<file path="src/rtl/mips_ctrl_pkg.sv">
// Shared types and encodings for the MIPS multi-cycle controller.
// BEQ support is enabled by defining MIPS_CTRL_BEQ_EN.
package mips_ctrl_pkg;

  typedef enum logic [2:0] {
    S_IDLE   = 3'd0,
    S_FETCH  = 3'd1,
    S_DECODE = 3'd2,
    S_EXEC   = 3'd3,
    S_MEM    = 3'd4,
    S_WB     = 3'd5,
    S_ERR    = 3'd6
  } state_t;

  localparam logic [5:0] OP_RTYPE = 6'b000000;
  localparam logic [5:0] OP_ADDI  = 6'b001000;
  localparam logic [5:0] OP_LW    = 6'b100011;
  localparam logic [5:0] OP_SW    = 6'b101011;
  localparam logic [5:0] OP_BEQ   = 6'b000100;

  localparam logic [5:0] FN_ADD = 6'b100000;
  localparam logic [5:0] FN_SUB = 6'b100010;

  localparam logic [3:0] ALU_ADD = 4'b0010;
  localparam logic [3:0] ALU_SUB = 4'b0110;

  typedef enum logic [2:0] {
    CLS_ILL  = 3'd0,
    CLS_ADD  = 3'd1,
    CLS_SUB  = 3'd2,
    CLS_ADDI = 3'd3,
    CLS_LW   = 3'd4,
    CLS_SW   = 3'd5,
    CLS_BEQ  = 3'd6
  } instr_cls_t;

  // Second ALU operand is the sign-extended immediate for these classes.
  function automatic logic uses_imm(input instr_cls_t c);
    return (c == CLS_ADDI) || (c == CLS_LW) || (c == CLS_SW);
  endfunction

  function automatic logic [3:0] alu_op(input instr_cls_t c);
    return ((c == CLS_SUB) || (c == CLS_BEQ)) ? ALU_SUB : ALU_ADD;
  endfunction

endpackage

</file>
<file path="src/rtl/mips_main_decoder.sv">
// Combinational instruction classifier: opcode/funct to class and legality.
// Honours MIPS_CTRL_BEQ_EN (BEQ legal only when defined).
module mips_main_decoder
  import mips_ctrl_pkg::*;
(
  input  logic [5:0]  opcode,
  input  logic [5:0]  funct,
  output instr_cls_t  cls,
  output logic        legal
);

  always_comb begin
    cls = CLS_ILL;
    case (opcode)
      OP_RTYPE: begin
        if (funct == FN_ADD) begin
          cls = CLS_ADD;
        end else if (funct == FN_SUB) begin
          cls = CLS_SUB;
        end
      end
      OP_ADDI: cls = CLS_ADDI;
      OP_LW:   cls = CLS_LW;
      OP_SW:   cls = CLS_SW;
`ifdef MIPS_CTRL_BEQ_EN
      OP_BEQ:  cls = CLS_BEQ;
`else
      OP_BEQ:  cls = CLS_ILL;
`endif
      default: cls = CLS_ILL;
    endcase
    legal = (cls != CLS_ILL);
  end

endmodule

</file>
<file path="src/rtl/mips_multicycle_ctrl.sv">
// Multi-cycle MIPS control FSM: owns IR, sequences FETCH/DECODE/EXEC/MEM/WB.
// Optional BEQ support via MIPS_CTRL_BEQ_EN; default build treats BEQ as illegal.
module mips_multicycle_ctrl
  import mips_ctrl_pkg::*;
#(
  parameter int CNT_W = 32
) (
  input  logic             clk,
  input  logic             reset,
  input  logic             run,
  input  logic [31:0]      instr,
  input  logic             alu_zero,
  output logic [31:0]      ir,
  output logic             ir_we,
  output logic             pc_we,
  output logic             pc_src,
  output logic             reg_we,
  output logic             reg_dst,
  output logic             alu_src,
  output logic [3:0]       alu_ctrl,
  output logic             mem_we,
  output logic             mem_to_reg,
  output logic             busy,
  output logic             illegal,
  output logic [CNT_W-1:0] retired
);

  state_t           state_q, state_d;
  logic [31:0]      ir_q, ir_d;
  logic [CNT_W-1:0] retired_q, retired_d;

  logic       ir_we_q, ir_we_d;
  logic       pc_we_q, pc_we_d;
  logic       pc_src_en_q, pc_src_en_d;
  logic       reg_we_q, reg_we_d;
  logic       reg_dst_q, reg_dst_d;
  logic       alu_src_q, alu_src_d;
  logic [3:0] alu_ctrl_q, alu_ctrl_d;
  logic       mem_we_q, mem_we_d;
  logic       mem_to_reg_q, mem_to_reg_d;
  logic       busy_q, busy_d;
  logic       illegal_q, illegal_d;

  instr_cls_t cls;
  logic       legal;
  state_t     after_done;

  mips_main_decoder u_dec (
    .opcode (ir_q[31:26]),
    .funct  (ir_q[5:0]),
    .cls    (cls),
    .legal  (legal)
  );

  assign after_done = run ? S_FETCH : S_IDLE;

  // Next state, IR and retirement counter.
  always_comb begin
    state_d   = state_q;
    ir_d      = ir_q;
    retired_d = retired_q + {{(CNT_W-1){1'b0}}, pc_we_q};
    if (pc_we_q) begin
      state_d = after_done;
    end else begin
      case (state_q)
        S_IDLE:   state_d = run ? S_FETCH : S_IDLE;
        S_FETCH: begin
          ir_d    = instr;
          state_d = S_DECODE;
        end
        S_DECODE: state_d = legal ? S_EXEC : S_ERR;
        S_EXEC:   state_d = ((cls == CLS_LW) || (cls == CLS_SW)) ? S_MEM : S_WB;
        S_MEM:    state_d = S_WB;
        S_WB:     state_d = S_IDLE;
        S_ERR:    state_d = S_ERR;
        default:  state_d = S_IDLE;
      endcase
    end
  end

  // Outputs are registered: decoded from the state being entered and the held IR,
  // so during each cycle they reflect the current state only.
  always_comb begin
    ir_we_d      = 1'b0;
    pc_we_d      = 1'b0;
    pc_src_en_d  = 1'b0;
    reg_we_d     = 1'b0;
    reg_dst_d    = 1'b0;
    alu_src_d    = 1'b0;
    alu_ctrl_d   = 4'b0000;
    mem_we_d     = 1'b0;
    mem_to_reg_d = 1'b0;
    busy_d       = 1'b0;
    illegal_d    = 1'b0;
    case (state_d)
      S_FETCH: begin
        ir_we_d = 1'b1;
        busy_d  = 1'b1;
      end
      S_DECODE: busy_d = 1'b1;
      S_EXEC: begin
        busy_d     = 1'b1;
        alu_src_d  = uses_imm(cls);
        alu_ctrl_d = alu_op(cls);
        if (cls == CLS_BEQ) begin
          pc_we_d     = 1'b1;
          pc_src_en_d = 1'b1;
        end
      end
      S_MEM: begin
        busy_d     = 1'b1;
        alu_src_d  = uses_imm(cls);
        alu_ctrl_d = alu_op(cls);
        if (cls == CLS_SW) begin
          mem_we_d = 1'b1;
          pc_we_d  = 1'b1;
        end
      end
      S_WB: begin
        busy_d       = 1'b1;
        alu_src_d    = uses_imm(cls);
        alu_ctrl_d   = alu_op(cls);
        reg_we_d     = 1'b1;
        pc_we_d      = 1'b1;
        reg_dst_d    = (cls == CLS_ADD) || (cls == CLS_SUB);
        mem_to_reg_d = (cls == CLS_LW);
      end
      S_ERR:   illegal_d = 1'b1;
      default: ;
    endcase
  end

  always_ff @(posedge clk) begin
    if (reset) begin
      state_q      <= S_IDLE;
      ir_q         <= '0;
      retired_q    <= '0;
      ir_we_q      <= 1'b0;
      pc_we_q      <= 1'b0;
      pc_src_en_q  <= 1'b0;
      reg_we_q     <= 1'b0;
      reg_dst_q    <= 1'b0;
      alu_src_q    <= 1'b0;
      alu_ctrl_q   <= 4'b0000;
      mem_we_q     <= 1'b0;
      mem_to_reg_q <= 1'b0;
      busy_q       <= 1'b0;
      illegal_q    <= 1'b0;
    end else begin
      state_q      <= state_d;
      ir_q         <= ir_d;
      retired_q    <= retired_d;
      ir_we_q      <= ir_we_d;
      pc_we_q      <= pc_we_d;
      pc_src_en_q  <= pc_src_en_d;
      reg_we_q     <= reg_we_d;
      reg_dst_q    <= reg_dst_d;
      alu_src_q    <= alu_src_d;
      alu_ctrl_q   <= alu_ctrl_d;
      mem_we_q     <= mem_we_d;
      mem_to_reg_q <= mem_to_reg_d;
      busy_q       <= busy_d;
      illegal_q    <= illegal_d;
    end
  end

`ifdef MIPS_CTRL_BEQ_EN
  // The branch decision is only known while the ALU compares in EXEC, so the
  // registered enable is gated by the live Zero flag.
  assign pc_src = pc_src_en_q & alu_zero;
`else
  logic unused_beq;
  assign unused_beq = alu_zero | pc_src_en_q;
  assign pc_src = 1'b0;
`endif

  assign ir         = ir_q;
  assign ir_we      = ir_we_q;
  assign pc_we      = pc_we_q;
  assign reg_we     = reg_we_q;
  assign reg_dst    = reg_dst_q;
  assign alu_src    = alu_src_q;
  assign alu_ctrl   = alu_ctrl_q;
  assign mem_we     = mem_we_q;
  assign mem_to_reg = mem_to_reg_q;
  assign busy       = busy_q;
  assign illegal    = illegal_q;
  assign retired    = retired_q;

endmodule

</file>
<file path="config.mk">
export PLATFORM = ihp-sg13g2
export DESIGN_NAME = mips_multicycle_ctrl
export DESIGN_NICKNAME = d
export VERILOG_FILES = /design/src/rtl/mips_ctrl_pkg.sv /design/src/rtl/mips_main_decoder.sv /design/src/rtl/mips_multicycle_ctrl.sv
export SDC_FILE = /design/constraint.sdc
export NUM_CORES = 1
export LEC_CHECK = 0
export BUFFER_PORTS_ARGS = -buffer_cell sg13g2_buf_2
export CORE_ASPECT_RATIO = 0.8
export CORE_MARGIN = 20
export CORE_UTILIZATION = 50
export CTS_CLUSTER_DIAMETER = 40
export CTS_CLUSTER_SIZE = 6
export DETAILED_ROUTE_END_ITERATION = 16
export PLACE_DENSITY = 0.78
export SYNTH_ARGS = -nofsm -noshare
export SYNTH_HDL_FRONTEND = slang
export SYNTH_SLANG_ARGS = --single-unit
</file>
<file path="constraint.sdc">
create_clock -name clk -period 1.85 [get_ports clk]
set_input_delay 0.0925 -clock clk [delete_from_list [all_inputs] [get_ports clk]]
set_output_delay 0.0925 -clock clk [all_outputs]
set_load 0.02 [all_outputs]
</file>
; ---- Yosys cells after proc, flatten, opt, wreduce, memory -nomap -nowiden
; Cells that the tools add are included.
[word_totals]
reg_bits = 80
wordCells = 70
[classes]
n_addsub = 1
n_eq_ne = 22
mux = 16
bitwise = 4
reduce_logical = 14
[ops]
columns = operator, count
row1 = $add A32 B1 Y32, 1
row2 = $eq A3 B3 Y1 const B, 8
row3 = $eq A6 B6 Y1 const B, 4
row4 = $eq A3 B2 Y1 const B, 6
row5 = $pmux W3 S6, 1
row6 = $mux W3, 4
row7 = $pmux W3 S4, 1
row8 = $eq A3 B1 Y1 const B, 3
row9 = $mux W1, 8
row10 = $eq A6 B4 Y1 const B, 1
row11 = $logic_not A6 Y1, 1
row12 = $reduce_or A2 Y1, 3
row13 = $logic_or A1 B1 Y1, 5
row14 = $reduce_or A5 Y1, 1
row15 = $not A1 Y1, 4
row16 = $logic_not A3 Y1, 1
row17 = $pmux W1 S3, 1
row18 = $reduce_bool A3 Y1, 1
row19 = $reduce_or A3 Y1, 1
row20 = $mux W2, 1
row21 = $reduce_and A2 Y1, 1

; ---- Longest topological paths before layout
; Gate-level depths: netlist of run 1.
[depth]
ltp_word = 13
depth_mapped = 7
depth_no_buf = 5

; ---- Modules after synthesis
; A second synthesis of run 1 with hierarchy kept.
[hier_totals]
hier_cells = 393
hier_area_um2 = 6720.5
[by_module_without_submodules]
columns = module, n_inst, cells_per_inst, area_per_inst_um2
row1 = mips_multicycle_ctrl, 1, 377, 6560.8
row2 = mips_main_decoder, 1, 16, 159.7

; ---- Worst setup path after synthesis of run 1
; OpenSTA, ideal clock, no wires.
[synth_path]
path_kind = reg-to-reg
from = register retired_q[0] (netlist: retired[0])
to = register retired_q[31] (netlist: retired[31])
setup_time_ps = 126
arrival_time_ps = 1364
t_required_ps = 1724
path_slack_ps = 360
stages_incl_launch_ff = 6
cell_sequence = dfrbpq_1 -> nand4_1 -> nor4_2 -> nand4_1 -> or3_1 -> a21oi_1
[synth_via]
elab_chain_len = 1
[synth_lines]
columns = element, line
row1 = start: declaration, mips_multicycle_ctrl.sv:30  ; logic [CNT_W-1:0] retired_q, retired_d;
row2 = start signal: assignment, mips_multicycle_ctrl.sv:152  ; retired_q <= retired_d;
row3 = $add A32 B1 Y32, mips_multicycle_ctrl.sv:61  ; retired_d = retired_q + {{(CNT_W-1){1'b0}}, pc_we_q};
; Every way passes these cells.
; A chain may end at the register's enable or synchronous reset.

; ---- Worst setup path after layout of run 1
[layout_path]
from = register state_q[2]
to = register ir_q[13] (netlist: ir[13])
[layout_via]
elab_chain_len = 2
[layout_lines]
columns = element, line
row1 = start: declaration, mips_multicycle_ctrl.sv:28  ; state_t state_q, state_d;
row2 = start signal: assignment, mips_multicycle_ctrl.sv:150  ; state_q <= state_d;
row3 = $eq A3 B1 Y1, mips_multicycle_ctrl.sv:65  ; case (state_q)
row4 = $reduce_and A2 Y1 (no line), -
row5 = end signal: assignment, mips_multicycle_ctrl.sv:151  ; ir_q <= ir_d;
row6 = end: declaration, mips_multicycle_ctrl.sv:29  ; logic [31:0] ir_q, ir_d;
; Every way passes these cells.

==> impl_metrics.csv, run 1 <==
group,metric,value,unit
sta,drv_fanout,1,
synth,synth_most_common_cell,"dfrbpq_1",
setup_path,rr_worst_depth,8,
sta,whs,0.0106,ns
sta,timing.setup.tns,0,ns
cts,cts_root_buf,"buf_4",
cts,clkSinkCount,78,
worst_hold_path,hold_path_end,"busy$_SDFF_PP0_",
cts,cts_tree,"built",
finish,layout-drive-gt1-share,0.203,
grt,grt_pass1_wl,22000,um
power_and_ir_drop,peakVddDrop,14.9,mV
grt,grt_max_degree,17,
setup_path,endpoint_kind,"register",
power_and_ir_drop,fin_total_pwr,4.49,mW
synth,synth_commonest_cells,"dfrbpq_1 (78), nand2_1 (76), nor2_1 (47)",
sta,fmax,0.602,GHz
setup_path,worstPathCellList,"buf_1 -> nor2_1 -> nand3_1 -> buf_4 -> buf_1 -> nand2_1 -> a21oi_1 -> dlygate4sd3_1",
drt,vias_per_cell,5.19,
drt,metal3_length,5380,um
die,ios,114,
setup_path,reg2reg_to,"ir[13]$_SDFFE_PP0P_",
die,dieArea,0.0240,mm2
synth,synth_top_area_cell,"dfrbpq_1",
synth,yosys_most_used_dff,"dfrbpq_1",
setup_path,cp_common_cell,"buf_1",
grt,grt_antenna_before_repair,0,
cts,path_clk_slew,0.03,ns
synth,synth_compound_area_frac,0.0764,
cts,postCtsSetupBuffers,0,
setup_path,cpMaxStageDelayCell,"dlygate4sd3_1",
die,dieWidth,168,um
drt,route.antenna.remaining_nets,0,
power_and_ir_drop,p_leak,270,nW
die,initial_utilization,0.524,
setup_path,path_class,"reg2reg",
synth,yosys_register_bits,78,
synth,netlist.area_leader.share,0.579,
outcome,violations,"max-fanout violations",
setup_path,cpPeakStageDelay,0.38,ns
finish,final_cells,632,
drt,detail_route.wl_per_cell,22.3,um
sta,setup_viol,0,
cts,ctsHoldBuffers,34,
drt,vias,3277,
worst_hold_path,hold_path.class,"in2reg",
sta,rsz0062_at_grt,"no",
worst_hold_path,hold_depth,3,
cts,clock_latency,0.33,ns
outcome,status,"finished, violations left",
drt,drtIter0Drc,208,
die,die_h,143,um
drt,drtPass1Iterations,4,
finish,nets,668,
cts,htree_levels,4,
synth,synth_comb_area_leader,"simple AND/OR/NAND/NOR gates",
sta,finClkSkew,0.00776,ns
drt,drc,0,
die,row_count,26,
cts,cts-resized-gates,0,
worst_hold_path,hp-start,"run",
setup_path,critPathLaunchType,"register",
power_and_ir_drop,power_density,490,mW/mm2
sta,drv_slew,0,
sta,finalCritPeriodShare,0.898,
placement,dp.cells,579,
setup_path,reg2reg_from,"state_q[2]$_SDFF_PP0_",
synth,ys_warn_count,1,
finish,area_delta_synth_final,38.9,%
synth,syn_avg_cell_area,17.1,um2
grt,grt_overflow,0,
drt,metal4_length,276,um
placement,port_buffers,109,
drt,wl_metal2,8430,um
sta,hold_violations,0,
job,max_cap_violations,0,
grt,first_global_vias,3355,
die,taps,0,
synth,synth_cell_type_count,28,
grt,grt_util_all_layers,0.0817,
setup_path,critical_path_arrival,1.87,ns
sta,slew_headroom,0.817,
cts,numCtsBuffers,17,
placement,gp_congestion,0.528,
finish,num_antenna_cells,0,
setup_path,critPathMaxFanout,8,
cts,clk_path_buf_depth,2,
synth,synthMuxAreaShare,0.00275,
sta,period_minus_slack,1.66,ns
die,core,0.0126,mm2
synth,synthSimpleGateAreaFrac,0.241,
synth,seq_area_frac_synth,0.579,
sta,worst_pin_slew,0.458,ns
setup_path,reg2reg_slack,0.19,ns
synth,netlist_instances,386,
placement,hpwl,10900,um
drt,routed_wl,14100,um
synth,synth-xor-area-share,0.0660,
synth,syn_area,0.00660,mm2
setup_path,crit_required,2.06,ns
synth,synth_area_leaders,"dfrbpq_1 (58%), nand2_1 (8.4%), a21oi_1 (5.5%)",
## metal layers
layer,share of wire,vias up,global-route usage
Metal5,0.0026,-,0
Metal3,0.38,52,0.112
Metal4,0.020,4,0
Metal1,-,1758,-
Metal2,0.60,1463,0.231
## worst max path at each step
| stage | start | to | slack, ns | depth (start not counted) |
|---|---|---|---|---|
| after global routing | state_q[2]$_SDFF_PP0_ | ir[13]$_SDFFE_PP0P_ | 0.08 | 8 |
| final | state_q[2]$_SDFF_PP0_ | ir[13]$_SDFFE_PP0P_ | 0.19 | 8 |
| after detailed placement | retired[0]$_SDFF_PP0_ | retired[15]$_SDFF_PP0_ | 0.30 | 6 |
| after global placement | pc_we$_SDFF_PP0_ | retired[17]$_SDFF_PP0_ | 0.34 | 5 |
| after CTS | state_q[2]$_SDFF_PP0_ | ir[13]$_SDFFE_PP0P_ | 0.24 | 8 |
| after floorplan | retired[0]$_SDFF_PP0_ | retired[31]$_SDFF_PP0_ | 0.36 | 5 |
## worst max-delay path: cells and delay by family, from the launching register on
kind	cells	cell delay [ns]
buffers and inverters	4	0.79
and+or+nand+nor	3	0.48
DFF	1	0.21
AOI/OAI and AO/OA	1	0.06
## metrics by stage
step	utilization	instance area (um2)	setup slack, ns
detailed placement	0.651	8200	0.305
finish	0.727	9160	0.189
floorplan	-	7170	0.360
global placement	0.651	8200	0.341
CTS	0.727	9160	0.236
global route	0.727	9160	0.0798
## layout make-up
type | count | area (um2)
Sequential cell | 78 | 3820
Clock buffer | 17 | 392
Tie cell | 81 | 588
Clock inverter | 2 | 10.9
Timing Repair Buffer | 171 | 1750
Multi-Input combinational cell | 274 | 2550
Inverter | 9 | 49.0
Fill cell | 590 | 3430
## power by group
group	internal (mW)	switching [mW]	total (mW)
clock	0.654	0.411	1.06
sequential	2.53	0.0719	2.60
combinational	0.330	0.498	0.828
## layout by cell type, fill, tap and decap left out
cell type / Yosys / final
a21o_1: 1 / 1
a21oi_1: 40 / 40
a221oi_1: 3 / 3
a22oi_1: 2 / 2
and2_1: 7 / 7
and3_1: 4 / 4
and4_1: 2 / 2
buf_1: 23 / 27
buf_2: 0 / 109
buf_4: 0 / 2
buf_8: 0 / 16
dfrbpq_1: 78 / 78
dlygate4sd3_1: 0 / 34
inv_1: 9 / 11
mux2_1: 1 / 1
nand2_1: 76 / 76
nand2b_1: 2 / 2
nand3_1: 16 / 16
nand3b_1: 2 / 2
nand4_1: 12 / 12
nor2_1: 47 / 47
nor2b_1: 2 / 2
nor3_1: 7 / 7
nor4_1: 7 / 7
nor4_2: 1 / 1
o21ai_1: 7 / 7
or2_1: 3 / 3
or3_1: 2 / 2
tiehi: 1 / 78
tielo: 1 / 3
xnor2_1: 6 / 6
xor2_1: 24 / 24
## cells by family (layout without fill, tap and decap cells)
kind of cell    count (synthesis)  count (layout)
compound gates                 53              53
xor+xnor                       30              30
buf+inv                        32             199
flops                          78              78
mux                             1               1
other cells                     2              81
simple gates                  190             190
Note: power is estimated with default switching activity, not from simulation.
==> inputs of run 2 (changes only) <==
--- a/config.mk
+++ b/config.mk
@@ -5,7 +5,8 @@
 export SDC_FILE = /design/constraint.sdc
 export NUM_CORES = 1
 export LEC_CHECK = 0
-export BUFFER_PORTS_ARGS = -buffer_cell sg13g2_buf_2
+export BUFFER_PORTS_ARGS = -buffer_cell sg13g2_buf_4
+export CAP_MARGIN = 20
 export CORE_ASPECT_RATIO = 0.8
 export CORE_MARGIN = 20
 export CORE_UTILIZATION = 50
==> constraint.sdc (replaced) <==
create_clock -name clk -period 1.63 [get_ports clk]
set_input_delay 0.0815 -clock clk [delete_from_list [all_inputs] [get_ports clk]]
set_output_delay 0.0815 -clock clk [all_outputs]
set_load 0.02 [all_outputs]
==> run 2 against run 1 <==
  * The flow still finishes with violations (max-fanout violations)
  * Register-to-register slack better by 0.03 ns
  * Sequential power is 14% higher
  * Wire length increased by 2.4%
  * Power rose by 16%
  * Die area did not move
  * Final cell count is 0.63% higher
  * Non-clock buffer count rose by 4
  * Global-route usage rose by 0.23 points
  * Clock skew decreased by 0.0046 ns
  * Combinational power increased by 26%
==> impl_metrics.csv, run 2 (synthesis results as in run 1) <==
group,metric,value,unit
outcome,violations,"max-fanout violations",
finish,nets,672,
setup_path,path_class,"reg2reg",
drt,routed_wl,14500,um
drt,drtPass1Iterations,4,
cts,numCtsBuffers,17,
cts,cts_tree,"built",
power_and_ir_drop,pwr-share-comb,0.199,
worst_hold_path,hold_path_end,"reg_we$_SDFF_PP0_",
placement,placed_cell_area,0.00883,mm2
cts,htree_levels,4,
grt,grt_util_all_layers,0.0840,
power_and_ir_drop,p_leak,251,nW
setup_path,reg2reg_to,"reg_we$_SDFF_PP0_",
die,taps,0,
sta,drv_slew,0,
sta,slew_headroom,0.864,
placement,hpwl,10900,um
drt,drc,0,
sta,setup_ws,0.221,ns
drt,vias_per_cell,5.20,
sta,setup_viol,0,
sta,rsz0062_at_grt,"no",
setup_path,cpMaxStageDelayCell,"nor4_1",
job,max_cap_violations,0,
setup_path,reg2reg_slack,0.22,ns
drt,drtIter0Drc,175,
cts,clkSinkCount,78,
drt,detail_route.wl_per_cell,22.7,um
die,dieWidth,168,um
die,dieArea,0.0240,mm2
setup_path,critPathLaunchType,"register",
worst_hold_path,hp-start,"reset",
die,ios,114,
finish,layout-drive-gt1-share,0.201,
sta,finClkSkew,0.00320,ns
sta,finalCritPeriodShare,0.864,
setup_path,critPathMaxFanout,4,
placement,dp.cells,584,
grt,grt_pass1_wl,22500,um
die,die_h,143,um
cts,cts_root_buf,"buf_4",
cts,cts-resized-gates,0,
worst_hold_path,hold_depth,3,
finish,final_cells,636,
setup_path,endpoint_kind,"register",
cts,clock_latency,0.34,ns
power_and_ir_drop,power_density,533,mW/mm2
power_and_ir_drop,p_sw_frac,0.219,
finish,area_delta_synth_final,48.2,%
grt,first_global_vias,3396,
setup_path,worstPathCellList,"nor4_1 -> a21o_1 -> a21oi_1 -> a221oi_1 -> and3_1",
sta,hold_violations,0,
finish,num_antenna_cells,0,
drt,vias,3310,
cts,postCtsSetupBuffers,0,
grt,grt_max_degree,17,
finish,filler_cell_count,541,
finish,final_cell_mix,"buf_4 (111), dfrbpq_1 (78), tiehi (78)",
power_and_ir_drop,peakVddDrop,6.67,mV
setup_path,rr_worst_depth,5,
cts,clk_path_buf_depth,2,
grt,grt_antenna_before_repair,0,
finish,postLayoutCellArea,0.00977,mm2
outcome,status,"finished, violations left",
power_and_ir_drop,p_seq_frac,0.567,
finish,final_common_cell,"buf_4",
setup_path,cpPeakStageDelay,0.33,ns
placement,port_buffers,109,
setup_path,critical_path_arrival,1.63,ns
sta,drv_fanout,1,
setup_path,crit_required,1.85,ns
placement,gp_congestion,0.532,
die,core,0.0126,mm2
finish,final_core_util,0.776,
sta,fmax,0.710,GHz
sta,period_minus_slack,1.41,ns
die,row_count,26,
power_and_ir_drop,p_int,4.07,mW
power_and_ir_drop,p_sw,1.14,mW
sta,timing.setup.tns,0,ns
drt,route.antenna.remaining_nets,0,
worst_hold_path,hold_path.class,"in2reg",
placement,place_ws,0.217,ns
die,initial_utilization,0.524,
sta,worst_pin_slew,0.342,ns
power_and_ir_drop,clockPowerShare,0.234,
cts,path_clk_slew,0.03,ns
grt,grt_overflow,0,
setup_path,reg2reg_from,"ir[0]$_SDFFE_PP0P_",
-- run 2: cell count changes in the layout (fill, tap and decap cells not counted), sizes merged --
cell	change
buf	+5
dlygate4sd3	-1
-- run 2: critical path, delay by kind of cell (launching register included) --
family | cells | cell delay, ns
flip-flops | 1 | 0.20
AND/OR/NAND/NOR | 2 | 0.50
AO/OA/AOI/OAI | 3 | 0.59
-- run 2: worst max-delay path by stage --
stage / depth (start not counted) / from / to
2_1_floorplan: 5 / retired[0]$_SDFF_PP0_ / retired[31]$_SDFF_PP0_
3_3_place_gp: 6 / retired[3]$_SDFF_PP0_ / retired[30]$_SDFF_PP0_
3_5_place_dp: 6 / retired[3]$_SDFF_PP0_ / retired[30]$_SDFF_PP0_
4_1_cts: 6 / retired[3]$_SDFF_PP0_ / retired[30]$_SDFF_PP0_
5_1_grt: 6 / retired[3]$_SDFF_PP0_ / retired[30]$_SDFF_PP0_
6_report: 5 / ir[0]$_SDFFE_PP0P_ / reg_we$_SDFF_PP0_
-- run 2: power groups by stage --
| stage | Sequential (mW) | Clock (mW) | Combinational [mW] |
|---|---|---|---|
| floorplan | 3.05 | 0 | 0.460 |
| global placement | 2.97 | 0 | 0.957 |
| detailed placement | 2.98 | 0 | 0.970 |
| CTS | 2.95 | 1.25 | 1.02 |
| global route | 2.97 | 1.31 | 1.13 |
| finish | 2.96 | 1.22 | 1.04 |
-- run 2: final cells by class --
type	instances	area (um2)	share of cell area
Clock buffer	17	392	0.0401
Clock inverter	2	10.9	0.00111
Inverter	9	49.0	0.00501
Multi-Input combinational cell	274	2550	0.260
Sequential cell	78	3820	0.391
Tie cell	81	588	0.0601
Timing Repair Buffer	175	2370	0.242
-- run 2: layer usage --
| metal | wire length (um) | part of all wire | track usage | vias up |
|---|---|---|---|---|
| Metal5 | 0 | 0 | 0 | - |
| Metal4 | 196 | 0.014 | 0 | 0 |
| Metal3 | 5570 | 0.39 | 0.113 | 50 |
| Metal2 | 8690 | 0.60 | 0.241 | 1489 |
| Metal1 | - | - | - | 1771 |
-- run 2: what timing repair did --
item | 4_1_cts | 5_1_grt
hold buffers | 33 | 0
endpoints found under the setup margin | 0 | 0
hold endpoints to repair | 34 | 0
-- run 2: metrics by stage --
step / power, mW / hold slack (ns)
after floorplan: 3.51 / 0.187
after global placement: 3.93 / 0.252
after detailed placement: 3.95 / 0.258
after CTS: 5.23 / 0.00254
after global routing: 5.42 / 0.00738
final: 5.21 / 0.0217
==> inputs of run 3 (changes only) <==
--- a/config.mk
+++ b/config.mk
@@ -11,7 +11,7 @@
 export CORE_MARGIN = 20
 export CORE_UTILIZATION = 50
 export CTS_CLUSTER_DIAMETER = 40
-export CTS_CLUSTER_SIZE = 6
+export CTS_CLUSTER_SIZE = 5
 export DETAILED_ROUTE_END_ITERATION = 16
 export PLACE_DENSITY = 0.78
 export SYNTH_ARGS = -nofsm -noshare
==> constraint.sdc (replaced) <==
create_clock -name clk -period 1.63 [get_ports clk]
set_input_delay 0 -clock clk [delete_from_list [all_inputs] [get_ports clk]]
set_output_delay 0 -clock clk [all_outputs]
set_load 0.02 [all_outputs]
==> run 3 against run 2 <==
  * The flow still finishes with violations (max-fanout violations)
  * Utilization grew 0.086 points
  * Wire length grew 0.62%
  * Critical path depth grew 2
  * Combinational power is essentially flat
  * First-iteration DRC count grew 5.7%
  * Via count shrank 0.48%
  * Critical endpoint is now retired[17]$_SDFF_PP0_
  * Largest power group unchanged
==> impl_metrics.csv, run 3 (synthesis results as in run 1) <==
group,metric,value,unit
setup_path,critPathLaunchType,"register",
sta,slew_headroom,0.879,
sta,setup_viol,0,
setup_path,cpMaxStageDelayCell,"dfrbpq_1",
power_and_ir_drop,p_leak,244,nW
finish,nets,673,
sta,setup_ws,0.232,ns
setup_path,crit_required,1.84,ns
cts,numCtsBuffers,17,
placement,place_ws,0.262,ns
setup_path,worstPathCellList,"nand4_1 -> buf_1 -> nor4_1 -> buf_1 -> nand4_1 -> xor2_1 -> nor2_1",
sta,hold_violations,0,
finish,layout-drive-gt1-share,0.201,
power_and_ir_drop,p_sw,1.16,mW
grt,grt_util_all_layers,0.0846,
power_and_ir_drop,p_int,4.07,mW
die,initial_utilization,0.524,
setup_path,path_class,"reg2reg",
grt,first_global_vias,3388,
sta,period_minus_slack,1.40,ns
worst_hold_path,hold_path.class,"in2reg",
cts,clock_latency,0.33,ns
sta,whs,0.222,ns
power_and_ir_drop,p_seq_frac,0.566,
power_and_ir_drop,fin_total_pwr,5.23,mW
sta,rsz0062_at_grt,"no",
drt,vias,3294,
sta,worst_pin_slew,0.303,ns
die,ios,114,
job,max_cap_violations,0,
die,core,0.0126,mm2
cts,clkSinkCount,78,
grt,grt_pass1_wl,22500,um
drt,routed_wl,14500,um
setup_path,endpoint_kind,"register",
placement,port_buffers,109,
power_and_ir_drop,pwr-share-comb,0.201,
cts,clk_path_buf_depth,2,
drt,vias_per_cell,5.17,
drt,drc,0,
die,row_count,26,
setup_path,critPathMaxFanout,6,
drt,route.antenna.remaining_nets,0,
drt,detail_route.wl_per_cell,22.8,um
drt,drtPass1Iterations,4,
setup_path,critical_path_arrival,1.60,ns
drt,drtIter0Drc,185,
outcome,violations,"max-fanout violations",
power_and_ir_drop,clockPowerShare,0.233,
sta,finalCritPeriodShare,0.858,
sta,finClkSkew,0.00446,ns
sta,drv_fanout,1,
placement,hpwl,11000,um
sta,drv_slew,0,
outcome,status,"finished, violations left",
grt,grt_overflow,0,
power_and_ir_drop,power_density,534,mW/mm2
die,dieWidth,168,um
cts,cts_tree,"built",
placement,gp_congestion,0.529,
sta,fmax,0.715,GHz
die,die_h,143,um
sta,timing.setup.tns,0,ns
cts,htree_levels,4,
finish,area_delta_synth_final,48.3,%
power_and_ir_drop,p_sw_frac,0.221,
finish,final_cell_mix,"buf_4 (110), dfrbpq_1 (78), tiehi (78)",
die,taps,0,
setup_path,cpPeakStageDelay,0.24,ns
cts,cts_root_buf,"buf_4",
cts,cts-resized-gates,0,
grt,grt_max_degree,17,
finish,num_antenna_cells,0,
finish,final_core_util,0.777,
die,dieArea,0.0240,mm2
finish,final_common_cell,"buf_4",
cts,path_clk_slew,0.03,ns
grt,grt_antenna_before_repair,0,
power_and_ir_drop,peakVddDrop,6.67,mV
[run 3: repair_timing]
action                                  4_1_cts  5_1_grt
hold buffers                                 34        0
hold endpoints to repair                     39        0
endpoints found under the setup margin        0        0
setup buffers                                 0        0
[run 3: final cells by class]
cell class,count,area [um2]
Clock inverter,2,10.9
Sequential cell,78,3820
Tie cell,81,588
Inverter,9,49.0
Timing Repair Buffer,176,2380
Multi-Input combinational cell,274,2550
Fill cell,563,2810
Clock buffer,17,392
[run 3: metal layers]
metal,routed length (um),vias up,global-route usage
Metal1,-,1771,-
Metal2,8720,1449,0.238
Metal3,5540,68,0.117
Metal4,228,6,0
Metal5,52,-,0
[run 3: path summary, 6_finish.rpt]
check                                         start                endpoint  slack [ns]  depth (start not counted)
worst max register to register     pc_we$_SDFF_PP0_  retired[17]$_SDFF_PP0_        0.23                          7
worst min-delay path                      instr[24]     ir[24]$_SDFFE_PP0P_        0.22                          4
worst max-delay path               pc_we$_SDFF_PP0_  retired[17]$_SDFF_PP0_        0.23                          7
worst min register to register  ir[18]$_SDFFE_PP0P_     ir[18]$_SDFFE_PP0P_        0.30                          2
[run 3: power groups by stage]
stage	Clock (mW)	Combinational [mW]	Sequential, mW
after detailed placement	0	0.972	2.98
after floorplan	0	0.460	3.05
after global routing	1.31	1.15	2.97
after CTS	1.25	1.03	2.96
after global placement	0	0.953	2.98
final	1.22	1.05	2.96
[run 3: metrics by stage]
stage / instance area (um2) / cells
detailed placement: 8830 / 584
global route: 9790 / 637
floorplan: 7170 / 465
finish: 9790 / 637
global placement: 8830 / 584
CTS: 9790 / 637
[run 3: critical path, delay by kind of cell, from the launching register on]
| family | cells | cell delay, ns |
|---|---|---|
| XOR/XNOR | 1 | 0.13 |
| buffers and inverters | 2 | 0.33 |
| AND/OR/NAND/NOR | 4 | 0.57 |
| flip-flops | 1 | 0.24 |
